==> src/rtl/alu_seq.sv <==
// Handshaked WIDTH-bit ALU: single-cycle arithmetic/logic ops plus iterative
// shift-add multiply and restoring unsigned divide, result and flags registered.
module alu_seq #(
  parameter int WIDTH = 32
) (
  input  logic             clk,
  input  logic             rst_n,
  input  logic             in_valid,
  output logic             in_ready,
  input  logic [WIDTH-1:0] a,
  input  logic [WIDTH-1:0] b,
  input  logic [3:0]       op,
  output logic             out_valid,
  input  logic             out_ready,
  output logic [WIDTH-1:0] out,
  output logic             ZF,
  output logic             CF,
  output logic             OF,
  output logic             SF,
  output logic             busy
);
  localparam int SW = $clog2(WIDTH);

  localparam logic [3:0] OP_ADD   = 4'b0000;
  localparam logic [3:0] OP_SLL   = 4'b0001;
  localparam logic [3:0] OP_SLT   = 4'b0010;
  localparam logic [3:0] OP_SLTU  = 4'b0011;
  localparam logic [3:0] OP_XOR   = 4'b0100;
  localparam logic [3:0] OP_SRL   = 4'b0101;
  localparam logic [3:0] OP_OR    = 4'b0110;
  localparam logic [3:0] OP_AND   = 4'b0111;
  localparam logic [3:0] OP_SUB   = 4'b1000;
  localparam logic [3:0] OP_MULHU = 4'b1001;
  localparam logic [3:0] OP_INC   = 4'b1010;
  localparam logic [3:0] OP_DEC   = 4'b1011;
  localparam logic [3:0] OP_MUL   = 4'b1100;
  localparam logic [3:0] OP_SRA   = 4'b1101;
  localparam logic [3:0] OP_DIVU  = 4'b1110;
  localparam logic [3:0] OP_REMU  = 4'b1111;

  typedef enum logic [1:0] {IDLE, CALC, DONE} state_t;

  state_t               state, state_nx;
  logic                 accept, is_multi, last, ld;
  logic [3:0]           op_p0;
  logic [WIDTH-1:0]     b_p0;
  logic [2*WIDTH-1:0]   acc_p0, acc_nx;
  logic [SW-1:0]        cnt;
  logic [WIDTH+1:0]     fast;
  logic [WIDTH:0]       hi_sum, rem_sh;
  logic                 rem_ge;
  logic [WIDTH-1:0]     ld_res;
  logic                 ld_cf, ld_of;

  // Returns {cf, of, result} for every op that completes in one cycle.
  function automatic logic [WIDTH+1:0] alu_fast(input logic [3:0] f,
                                                input logic [WIDTH-1:0] x,
                                                input logic [WIDTH-1:0] y);
    logic signed [WIDTH-1:0] xs, ys;
    logic [WIDTH-1:0]        y2, res;
    logic [WIDTH:0]          sum;
    logic [SW-1:0]           sh;
    logic                    sub, cf, of;
    xs  = x;
    ys  = y;
    sh  = y[SW-1:0];
    y2  = (f == OP_INC || f == OP_DEC) ? WIDTH'(1) : y;
    sub = (f == OP_SUB || f == OP_DEC);
    sum = sub ? ({1'b0, x} - {1'b0, y2}) : ({1'b0, x} + {1'b0, y2});
    res = '0;
    cf  = 1'b0;
    of  = 1'b0;
    case (f)
      OP_ADD, OP_INC: begin
        res = sum[WIDTH-1:0];
        cf  = sum[WIDTH];
        of  = (x[WIDTH-1] == y2[WIDTH-1]) && (sum[WIDTH-1] != x[WIDTH-1]);
      end
      OP_SUB, OP_DEC: begin
        res = sum[WIDTH-1:0];
        cf  = sum[WIDTH];
        of  = (x[WIDTH-1] != y2[WIDTH-1]) && (sum[WIDTH-1] != x[WIDTH-1]);
      end
      OP_SLL:  res = x << sh;
      OP_SRL:  res = x >> sh;
      OP_SRA:  res = xs >>> sh;
      OP_SLT:  res = {{(WIDTH-1){1'b0}}, (xs < ys)};
      OP_SLTU: res = {{(WIDTH-1){1'b0}}, (x < y)};
      OP_XOR:  res = x ^ y;
      OP_OR:   res = x | y;
      OP_AND:  res = x & y;
      default: res = '0;
    endcase
    return {cf, of, res};
  endfunction

  assign in_ready  = rst_n && (state == IDLE || (state == DONE && out_ready));
  assign accept    = in_valid && in_ready;
  assign is_multi  = (op == OP_MUL) || (op == OP_MULHU) || (op == OP_DIVU) || (op == OP_REMU);
  assign out_valid = (state == DONE);
  assign busy      = (state == CALC);
  assign last      = (state == CALC) && (cnt == SW'(WIDTH-1));
  assign ld        = (accept && !is_multi) || last;

  // One multiply or divide step; acc holds {hi, lo} of product or {rem, quotient}
  always_comb begin
    acc_nx = acc_p0;
    hi_sum = '0;
    rem_sh = '0;
    rem_ge = 1'b0;
    if (op_p0 == OP_MUL || op_p0 == OP_MULHU) begin
      hi_sum = {1'b0, acc_p0[2*WIDTH-1:WIDTH]} + (acc_p0[0] ? {1'b0, b_p0} : '0);
      acc_nx = {hi_sum, acc_p0[WIDTH-1:1]};
    end else begin
      rem_sh = acc_p0[2*WIDTH-1:WIDTH-1];
      rem_ge = (rem_sh >= {1'b0, b_p0});
      acc_nx = {rem_sh[WIDTH-1:0] - (rem_ge ? b_p0 : '0), acc_p0[WIDTH-2:0], rem_ge};
    end
  end

  always_comb begin
    fast   = alu_fast(op, a, b);
    ld_res = fast[WIDTH-1:0];
    ld_of  = fast[WIDTH];
    ld_cf  = fast[WIDTH+1];
    if (state == CALC) begin
      ld_cf = 1'b0;
      ld_of = 1'b0;
      case (op_p0)
        OP_MUL:   begin ld_res = acc_nx[WIDTH-1:0];       ld_cf = |acc_nx[2*WIDTH-1:WIDTH]; ld_of = ld_cf; end
        OP_MULHU: begin ld_res = acc_nx[2*WIDTH-1:WIDTH]; ld_cf = |acc_nx[2*WIDTH-1:WIDTH]; ld_of = ld_cf; end
        OP_DIVU:  ld_res = acc_nx[WIDTH-1:0];
        default:  ld_res = acc_nx[2*WIDTH-1:WIDTH];
      endcase
    end
  end

  always_comb begin
    state_nx = state;
    case (state)
      IDLE:    if (accept) state_nx = is_multi ? CALC : DONE;
      CALC:    if (last) state_nx = DONE;
      DONE: begin
        if (accept)         state_nx = is_multi ? CALC : DONE;
        else if (out_ready) state_nx = IDLE;
      end
      default: state_nx = IDLE;
    endcase
  end

  // p0: operand capture and iteration; result/flag register
  always_ff @(posedge clk) begin
    if (!rst_n) begin
      state <= IDLE;
      cnt   <= '0;
      out   <= '0;
      ZF    <= 1'b0;
      CF    <= 1'b0;
      OF    <= 1'b0;
      SF    <= 1'b0;
    end else begin
      state <= state_nx;
      if (accept) begin
        op_p0  <= op;
        b_p0   <= b;
        acc_p0 <= {{WIDTH{1'b0}}, a};
        cnt    <= '0;
      end else if (state == CALC) begin
        acc_p0 <= acc_nx;
        cnt    <= cnt + 1'b1;
      end
      if (ld) begin
        out <= ld_res;
        ZF  <= (ld_res == '0);
        SF  <= ld_res[WIDTH-1];
        CF  <= ld_cf;
        OF  <= ld_of;
      end
    end
  end
endmodule

==> config.mk <==
export PLATFORM = asap7
export DESIGN_NAME = alu_seq
export DESIGN_NICKNAME = d
export VERILOG_FILES = /design/src/rtl/alu_seq.sv
export SDC_FILE = /design/constraint.sdc
export NUM_CORES = 1
export LEC_CHECK = 0
export BUFFER_PORTS_ARGS = -buffer_cell BUFx2_ASAP7_75t_R
export CAP_MARGIN = 20
export CORE_MARGIN = 0.75
export CORE_UTILIZATION = 41
export CORNER = BC
export CTS_CLUSTER_DIAMETER = 30
export DETAILED_ROUTE_END_ITERATION = 10
export PLACE_DENSITY = 0.66
export SLEW_MARGIN = 20
export SYNTH_ARGS = -nofsm -noshare
export SYNTH_HDL_FRONTEND = slang
export SYNTH_SLANG_ARGS = --single-unit
==> constraint.sdc <==
# times in ps, capacitances in fF
create_clock -name clk -period 959 [get_ports clk]
set_clock_uncertainty 10 [all_clocks]
set_input_delay 143.85 -clock clk [delete_from_list [all_inputs] [get_ports clk]]
set_output_delay 143.85 -clock clk [all_outputs]
set_load 1 [all_outputs]
After elaboration in Yosys (flattened, before gate mapping)
Cells that the tools add are included.
- add/subtract/negate cells: 5
- $lt $le $gt $ge: 3
- equality and inequality tests: 27
- shifts and indexed selects: 3
- multiplexer cells: 21
- bitwise gates (word level): 4
- reduce and logical (&&, ||, !) cells: 30
- operator list (cell ; number):
    $pmux 32 s9 ; 1
    $mux 32 ; 6
    $mux 64 ; 2
    $add 32x32->33 ; 2
    $lt 32x32->1 ; 2
    $eq 4x4->1 const B ; 11
    $ge 33x32->1 ; 1
    $mux 33 ; 1
    $sub 32x32->33 ; 1
    $and 32x32->32 ; 1
    $logic_not 32->1 ; 1
    $or 32x32->32 ; 1
    $reduce_or 32->1 ; 1
    $shl 32x5->32 ; 1
    $shr 32x5->32 ; 1
    $sshr 32x5->32 ; 1
    $sub 32x32->32 ; 1
    $xor 32x32->32 ; 1
    $eq 4x3->1 const B ; 4
    $mux 2 ; 5
    $reduce_or 2->1 ; 5
    $eq 4x2->1 const B ; 2
    $logic_or 1x1->1 ; 8
    $logic_and 1x1->1 ; 7
    21 further kinds ; 26
- register bits: 143
- input bits: 72
- output and inout bits: 39
- logic and storage cells: 104

Logic depth before layout (Yosys ltp)
Gate-level depths: netlist (run 1).
- depth in word-level cells: 9
- mapped depth: 26

Worst setup path before layout (run 1)
No wires, ideal clock.
- path kind: input port to flip-flop
- from: input b[0]
- to: register ZF
- setup time: 15.4 ps
- arrival time: 711.7 ps
- data required time: 933.6 ps
- slack: 222.0 ps
- stages: 26
- path buffers: 6
- path through: BUFx2 > BUFx2 > BUFx2 > BUFx2 > BUFx2 > BUFx2 > NAND2x1 > OA21x2 > OA21x2 > FAx1 > FAx1 > INVx1 > OA211x2 > OR4x1 > OA211x2 > AO211x2 > AO21x1 > OR2x2 > XNOR2x2 > OA222x2 > OA211x2 > OA211x2 > AND4x1 > AND4x1 > AND5x1 > AO32x1
- word-level cells in the longest chain between the ends: 6
- elaborated cells between the ends (all ways): 15
- RTL lines (element ; RTL line ; source):
    from (decl) ; 11 ; input logic [WIDTH-1:0] b,
    $mux 32 ; 67 ; y2 = (f == OP_INC || f == OP_DEC) ? WIDTH'(1) : y;
    $add 32x32->33 or $sub 32x32->33 (tied branches) ; 69 ; sum = sub ? ({1'b0, x} - {1'b0, y2}) : ({1'b0, x} + {1'b0, y2});
    $mux 33 ; 69 ;
    $pmux 32 s9 * ; 73 ; case (f)
    $mux 32 * ; 126 ; if (state == CALC) begin
    $logic_not 32->1 * ; 174 ; ZF <= (ld_res == '0);
    to (signal assigned) ; 174 ;
    to (decl) ; 16 ; output logic ZF,
Mark *: on every way between the ends. The rest lies on a longest branch, timed or not.
A chain may end at the register's enable or synchronous reset.

Worst setup path after layout (run 1)
- from: register b_p0[7]
- to: register OF
- word-level cells in the longest chain between the ends: 7
- elaborated cells between the ends (all ways): 9
- RTL lines (element ; RTL line ; source):
    from (decl) ; 46 ; logic [WIDTH-1:0] b_p0;
    from (signal assigned) ; 165 ; b_p0 <= b;
    $ge 33x32->1 ; 116 ; rem_ge = (rem_sh >= {1'b0, b_p0});
    $mux 32 ; 117 ; acc_nx = {rem_sh[WIDTH-1:0] - (rem_ge ? b_p0 : '0), acc_p0[WIDTH-2:0], rem_ge};
    $sub 32x32->32 ; 117 ;
    $mux 64 * ; 111 ; if (op_p0 == OP_MUL || op_p0 == OP_MULHU) begin
    $reduce_or 32->1 * ; 130, 131 ;
    $mux 1 * ; n/a ;
    $mux 1 * ; 126 ;
    to (signal assigned) ; 177 ; OF <= ld_of;
    to (decl) ; 18 ; output logic OF,
Marks and branches as above.

==> metrics.txt, run 1 <==
Synth async-reset ratio=0; critical path class=flop to flop; post-synthesis xor/xnor area fraction=0.0961; syn avg cell area=around 0.11 sq um; Initial Util=0.413; Clock Tree Root=BUFx8; synthesized instance count=around 3400; Pleak=258 nW; RSZ-0062 raised after global routing=no; GP Congestion=0.660; simple-gate portion of the synthesized area=0.277; Slew Viols, Final=0; clk buf depth=2; Tot GR Track Use=0.137; Crit-path slowest cell=DFFHQNx1; Syn-to-layout area delta=0.991%; worst slew pin tran=roughly 230 ps; Overflow after GRT=0; critical path launch point type=flop; final WL=11.9 mm; WL M2=~4.2 mm; area share of fa/ha/maj cells after synthesis=0.0244; DRC errors left=0; full die area=1000 sq um; DR vias=33100; CP Capture Type=flop; crit-path max cell delay=75 ps; max frequency=1350 MHz; sequential share of the synthesized area=0.111; Min-Delay Path Class=flop to flop; synthesized area=between 300 and 400 sq um; post-synth top area share=0.111; Compound-Gate Fraction of Synth Area=0.400; I/O pins=between 100 and 150; largest family of logic cells by synthesized area=compound AO/OA/AOI/OAI gates; status=complete, no violations; most numerous cell in the Yosys netlist=AO21x1; Synth cell types=50; largest fanout on the critical path=61; M3 wire len=5.59 mm; post-CTS resize count=0; Clock Sink Count=142; slew margin rel.=0.270; M4 routed WL=between 1.5 and 2 mm; Fillers=4775; final setup TNS=0 ps; Primary FF master, synth=DFFHQNx1; Post-DP HPWL=9.19 mm; cell taking the most area after synthesis=DFFHQNx1; setup bufs post-CTS=0; htree depth=4; Ys Warns=1; total core area=901 sq um; Final Hold Fails=0; layout cell share with drive strength beyond 1=0.387; Clk pin slew, worst setup/hold paths=13 ps; Inserted Clock Buffers=17; Clk Latency, worst-skew pair=roughly 63 ps; pin count of the biggest net entering global routing=82; Worst Path Required=about 1000 ps; vias in the first global route=27200; width of the chip=31.6 um; Total Power=around 2.9 mW; period utilization=0.771; max cap viols=0; row count=about 110; Data arrival, critical path=approximately 800 ps; Sequential Area=between 40 and 50 sq um; CTS tree=built; Setup-failing EPs final=0; peak supply drop=3.68 mV; DRT iter0 DRCs=995; pwr dens=7690 nW/um^2; Tmin final=739 ps; IO Port Bufs=110; synth top area cells=DFFHQNx1, AO21x1, XNOR2x2, AND2x2, OA211x2; die height=31.6 um; # nets final=3284; n_diodes=0; commonest cells in the netlist=AO21x1, BUFx2, AND2x2; Via-to-Cell Ratio=9.47; area of the multi-input gates=297 sq um; antenna-violating nets left=0; first-pass GRT wire length=between 15 and 20 mm; syn_nets=between 3000 and 4000; CP cell instances=XNOR2x2 > AND4x1 > AND4x1 > AND5x1 > OR4x2 > NOR2x2 > BUFx3 > AND2x2 > AO221x1 > AO21x1 > AOI211x1 > OA21x2 > OA211x2 > AOI221x1 > OR5x1 > OR5x1 > OA31x2 > OA21x2; TritonRoute pass-1 iters=5; Yosys reg bits=142; Wirelength per Cell=3.39 um; hold buffer count at cts=0
==> path summary, 6_finish.rpt <==
path | to | from | slack (ps) | cells after the start
min reg2reg | cnt[4] | cnt[4] | 26 | 1
max reg2reg | OF | b_p0[7] | 220 | 18
max | OF | b_p0[7] | 220 | 18
min | cnt[4] | cnt[4] | 26 | 1
==> cells by family (layout without fill, tap and decap cells) <==
group / after synthesis / in the layout
AO/OA/AOI/OAI: 1266 / 1266
XOR/XNOR: 222 / 222
adder cells (fa/ha/maj): 67 / 67
buffers and inverters: 536 / 393
flip-flops: 142 / 142
AND/OR/NAND/NOR: 1130 / 1130
==> where the power goes <==
part | switching (mW) | leakage (nW) | total [mW] | internal (mW)
clock | 0.129 | 7.25 | 0.321 | 0.192
sequential | 0.0813 | 22.8 | 0.364 | 0.282
combinational | 1.15 | 228 | 2.21 | 1.05
total | 1.36 | 258 | 2.89 | 1.53
==> per-layer routing <==
metal  global-route usage  up-vias  part of all wire
M4                 0.0356      231              0.15
M6                      0        0           0.00067
M2                  0.334    18200              0.36
M7                      0        -                 0
M1                      -    11800                 -
M3                  0.269     2853              0.47
M5                 0.0252        6             0.027
==> worst max-delay path: cells and delay by family, from the launching register on <==
family	cells	cell delay, ps
flip-flops	1	75
buffers and inverters	1	43
XOR/XNOR	1	34
AND/OR/NAND/NOR	8	288
AO/OA/AOI/OAI	8	221
==> registers in the layout, summed over array words and instances (netlist names) <==
| name | flops |
|---|---|
| op_p0 | 4 |
| OF | 1 |
| cnt | 5 |
| ZF | 1 |
| b_p0 | 32 |
| state | 2 |
| acc_p0 | 64 |
| CF | 1 |
| out | 32 |
==> through the flow <==
stage	setup WS [ps]	util	cells	hold slack, ps	instance area, sq um
finish	220	0.417	3498	26.4	376
global route	216	0.417	3498	27.5	376
CTS	245	0.417	3498	26.3	376
detailed placement	195	0.408	3467	25.6	368
global placement	198	0.407	3463	25.5	367
floorplan	222	-	3363	23.9	372
==> cells in the final DEF, fill, tap and decap left out, types with 34 or more instances in the layout <==
master      n
AND4x1     53
NOR2x1    212
OA21x2    180
DFFHQNx1  141
OA211x2   184
AOI211x1   47
INVx1     216
AOI21x1    96
NAND2x1   171
AND3x1    124
OAI21x1    60
AND2x2    252
OR3x1     154
OR2x2      76
BUFx2     110
MAJx2      63
XNOR2x2   191
AO21x1    416
AO221x1    85
AO22x1     34
==> cell type report <==
class / count / share of cell area
clock buffers: 19 / 0.0159
clock inverters: 12 / 0.00605
inverters: 223 / 0.0263
multi-input cells: 2685 / 0.790
flip-flops and latches: 142 / 0.110
well taps: 278 / 0.0216
repair buffers: 139 / 0.0296
Note: power is estimated with default switching activity, not from simulation.
==> inputs of run 2 (changes only) <==
--- a/config.mk
+++ b/config.mk
@@ -12,7 +12,7 @@
 export CORNER = BC
 export CTS_CLUSTER_DIAMETER = 30
 export DETAILED_ROUTE_END_ITERATION = 10
-export PLACE_DENSITY = 0.66
+export PLACE_DENSITY = 0.68
 export SLEW_MARGIN = 20
 export SYNTH_ARGS = -nofsm -noshare
 export SYNTH_HDL_FRONTEND = slang
==> constraint.sdc (replaced) <==
# times in ps, capacitances in fF
create_clock -name clk -period 634 [get_ports clk]
set_clock_uncertainty 10 [all_clocks]
set_input_delay 95.1 -clock clk [delete_from_list [all_inputs] [get_ports clk]]
set_output_delay 95.1 -clock clk [all_outputs]
set_load 1 [all_outputs]
==> metrics.txt, run 2 (synthesis gave the netlist of run 1 again) <==
status=complete, no violations; Comb pwr share=0.778; DR vias=33600; RSZ-0062 raised after global routing=no; global routing's busiest layer=M2; Flop pwr share=0.110; M3 wire len=roughly 5.7 mm; vias in the first global route=27500; Via-to-Cell Ratio=between 9 and 10; TritonRoute pass-1 iters=5; Overflow after GRT=0; slew margin rel.=0.106; Worst Path Required=between 600 and 700 ps; width of the chip=31.6 um; Final WS setup=18.0 ps; Largest register FFs=64; most numerous cell on the critical path=OA21x2; total core area=901 sq um; critical path launch point type=flop; max cap viols=0; register with the most flip-flops=acc_p0; # nets final=between 3000 and 4000; Clk pin slew, worst setup/hold paths=13 ps; Crit-path slowest cell=DFFHQNx1; htree depth=4; antenna-violating nets left=0; Inserted Clock Buffers=17; critical path class=flop to flop; IO Port Bufs=110; post-route cell area=between 300 and 400 sq um; Min-Delay Path Class=flop to flop; DRT iter0 DRCs=around 940; crit-path max cell delay=60 ps; Clock Tree Root=BUFx8; Clock Power Share=0.112; CTS tree=built; peak supply drop=6.93 mV; period utilization=0.972; Cell Area, Placed=374 sq um; die height=31.6 um; final WL=around 12 mm; Wirelength per Cell=approximately 3.3 um; Int Pwr=2.35 mW; global routing usage on M4=0.0415; Crit path max-delay family=compound AO/OA/AOI/OAI gates; clk buf depth=2; largest fanout on the critical path=9; post-CTS resize count=0; Post-DP HPWL=9.41 mm; layout cell share with drive strength beyond 1=0.401; worst path buffer plus inverter count=1; area of the multi-input gates=297 sq um; max frequency=1620 MHz; Syn-to-layout area delta=3.04%; non-filler instance count after layout=3575; most frequent cells in the layout=AO21x1, AND2x2, INVx1; Cells after DPL=3543; DRC errors left=0; Clock Sink Count=142; Sw Share=0.470; M2 GRT Util=0.321; CP cell instances=XNOR2x2 > AND4x1 > AND4x1 > AND5x1 > OR4x2 > NOR2x2 > AO21x1 > FAx1 > INVx1 > OA21x2 > OA21x2 > AO22x1 > OA211x2 > AO211x2 > AOI211x1 > OA21x2 > OA211x2 > AOI221x1 > OR5x1 > OR5x1 > OA31x2 > OA21x2; pwr dens=11600 nW/um^2; Tot GR Track Use=0.137; GP Congestion=0.662; full die area=1000 sq um; WL M2=3.99 mm; Clk Latency, worst-skew pair=65 ps; Layout Utilization=0.425; I/O pins=111; row count=about 110; Pleak=267 nW; most common cell after layout, fill and taps aside=AO21x1; Final Hold Fails=0; Psw=2.08 mW; Fillers=4708; M3 Usage GRT=0.273; Largest regs=acc_p0 (64), b_p0 (32), out (32); n_diodes=0; worst slew pin tran=286 ps; Tmin final=616 ps; worst hold slack=25.8 ps; Data arrival, critical path=663 ps; hold buffer count at cts=0; pin count of the biggest net entering global routing=93; pre-CTS setup slack=26.2 ps; first-pass GRT wire length=16.9 mm; Setup-failing EPs final=0; Sequential Area=around 41 sq um; setup bufs post-CTS=0; CP Capture Type=flop; M4 routed WL=around 1.9 mm; Initial Util=0.413; Slew Viols, Final=0
==> run 2: changes by cell type in the layout (fill, tap and decap cells not counted), sizes merged <==
cell     previous run  this run
BUF               158       235
CKINVDC             4         7
INV               231       228
==> run 2: worst reg2reg max path: stages, from the launching register on <==
cell	delay (ps)
DFFHQNx1	60
XNOR2x2	30
AND4x1	26
AND4x1	31
AND5x1	32
OR4x2	18
NOR2x2	13
AO21x1	23
FAx1	25
INVx1	16
OA21x2	20
OA21x2	19
AO22x1	19
OA211x2	29
AO211x2	26
AOI211x1	32
OA21x2	30
OA211x2	22
AOI221x1	18
OR5x1	36
OR5x1	37
OA31x2	21
OA21x2	17
==> run 2: final timing paths <==
check	startpoint	to	slack [ps]	cells past startpoint
setup / recovery	acc_p0[34]	OF	18	22
hold / removal	cnt[4]	cnt[4]	26	1
setup reg to reg	acc_p0[34]	OF	18	22
hold reg to reg	cnt[4]	cnt[4]	26	1
==> run 2: final cells by class <==
cell class / instances / area share
repair buffers: 215 / 0.0468
multi-input cells: 2685 / 0.775
flip-flops and latches: 142 / 0.108
well taps: 278 / 0.0211
inverters: 223 / 0.0258
clock inverters: 12 / 0.00772
clock buffers: 20 / 0.0159
==> run 2: power by group through the flow <==
stage / clock network, mW / logic (mW) / registers (mW)
floorplan: 0 / 2.99 / 0.477
global placement: 0 / 3.36 / 0.496
finish: 0.498 / 3.45 / 0.487
global route: 0.511 / 3.51 / 0.490
CTS: 0.498 / 3.38 / 0.487
detailed placement: 0 / 3.36 / 0.497
==> run 2: stage by stage <==
stage	TNS, ps	power [mW]
2_1_floorplan	-0.418	3.47
3_3_place_gp	0	3.86
3_5_place_dp	0	3.86
4_1_cts	0	4.37
5_1_grt	0	4.52
6_report	0	4.43
==> run 2: routing by layer <==
layer / vias up / part of all wire
M1: 11900 / -
M2: 18300 / 0.33
M3: 3038 / 0.47
M4: 273 / 0.16
M5: 11 / 0.034
M6: 0 / 0.00084
M7: - / 0
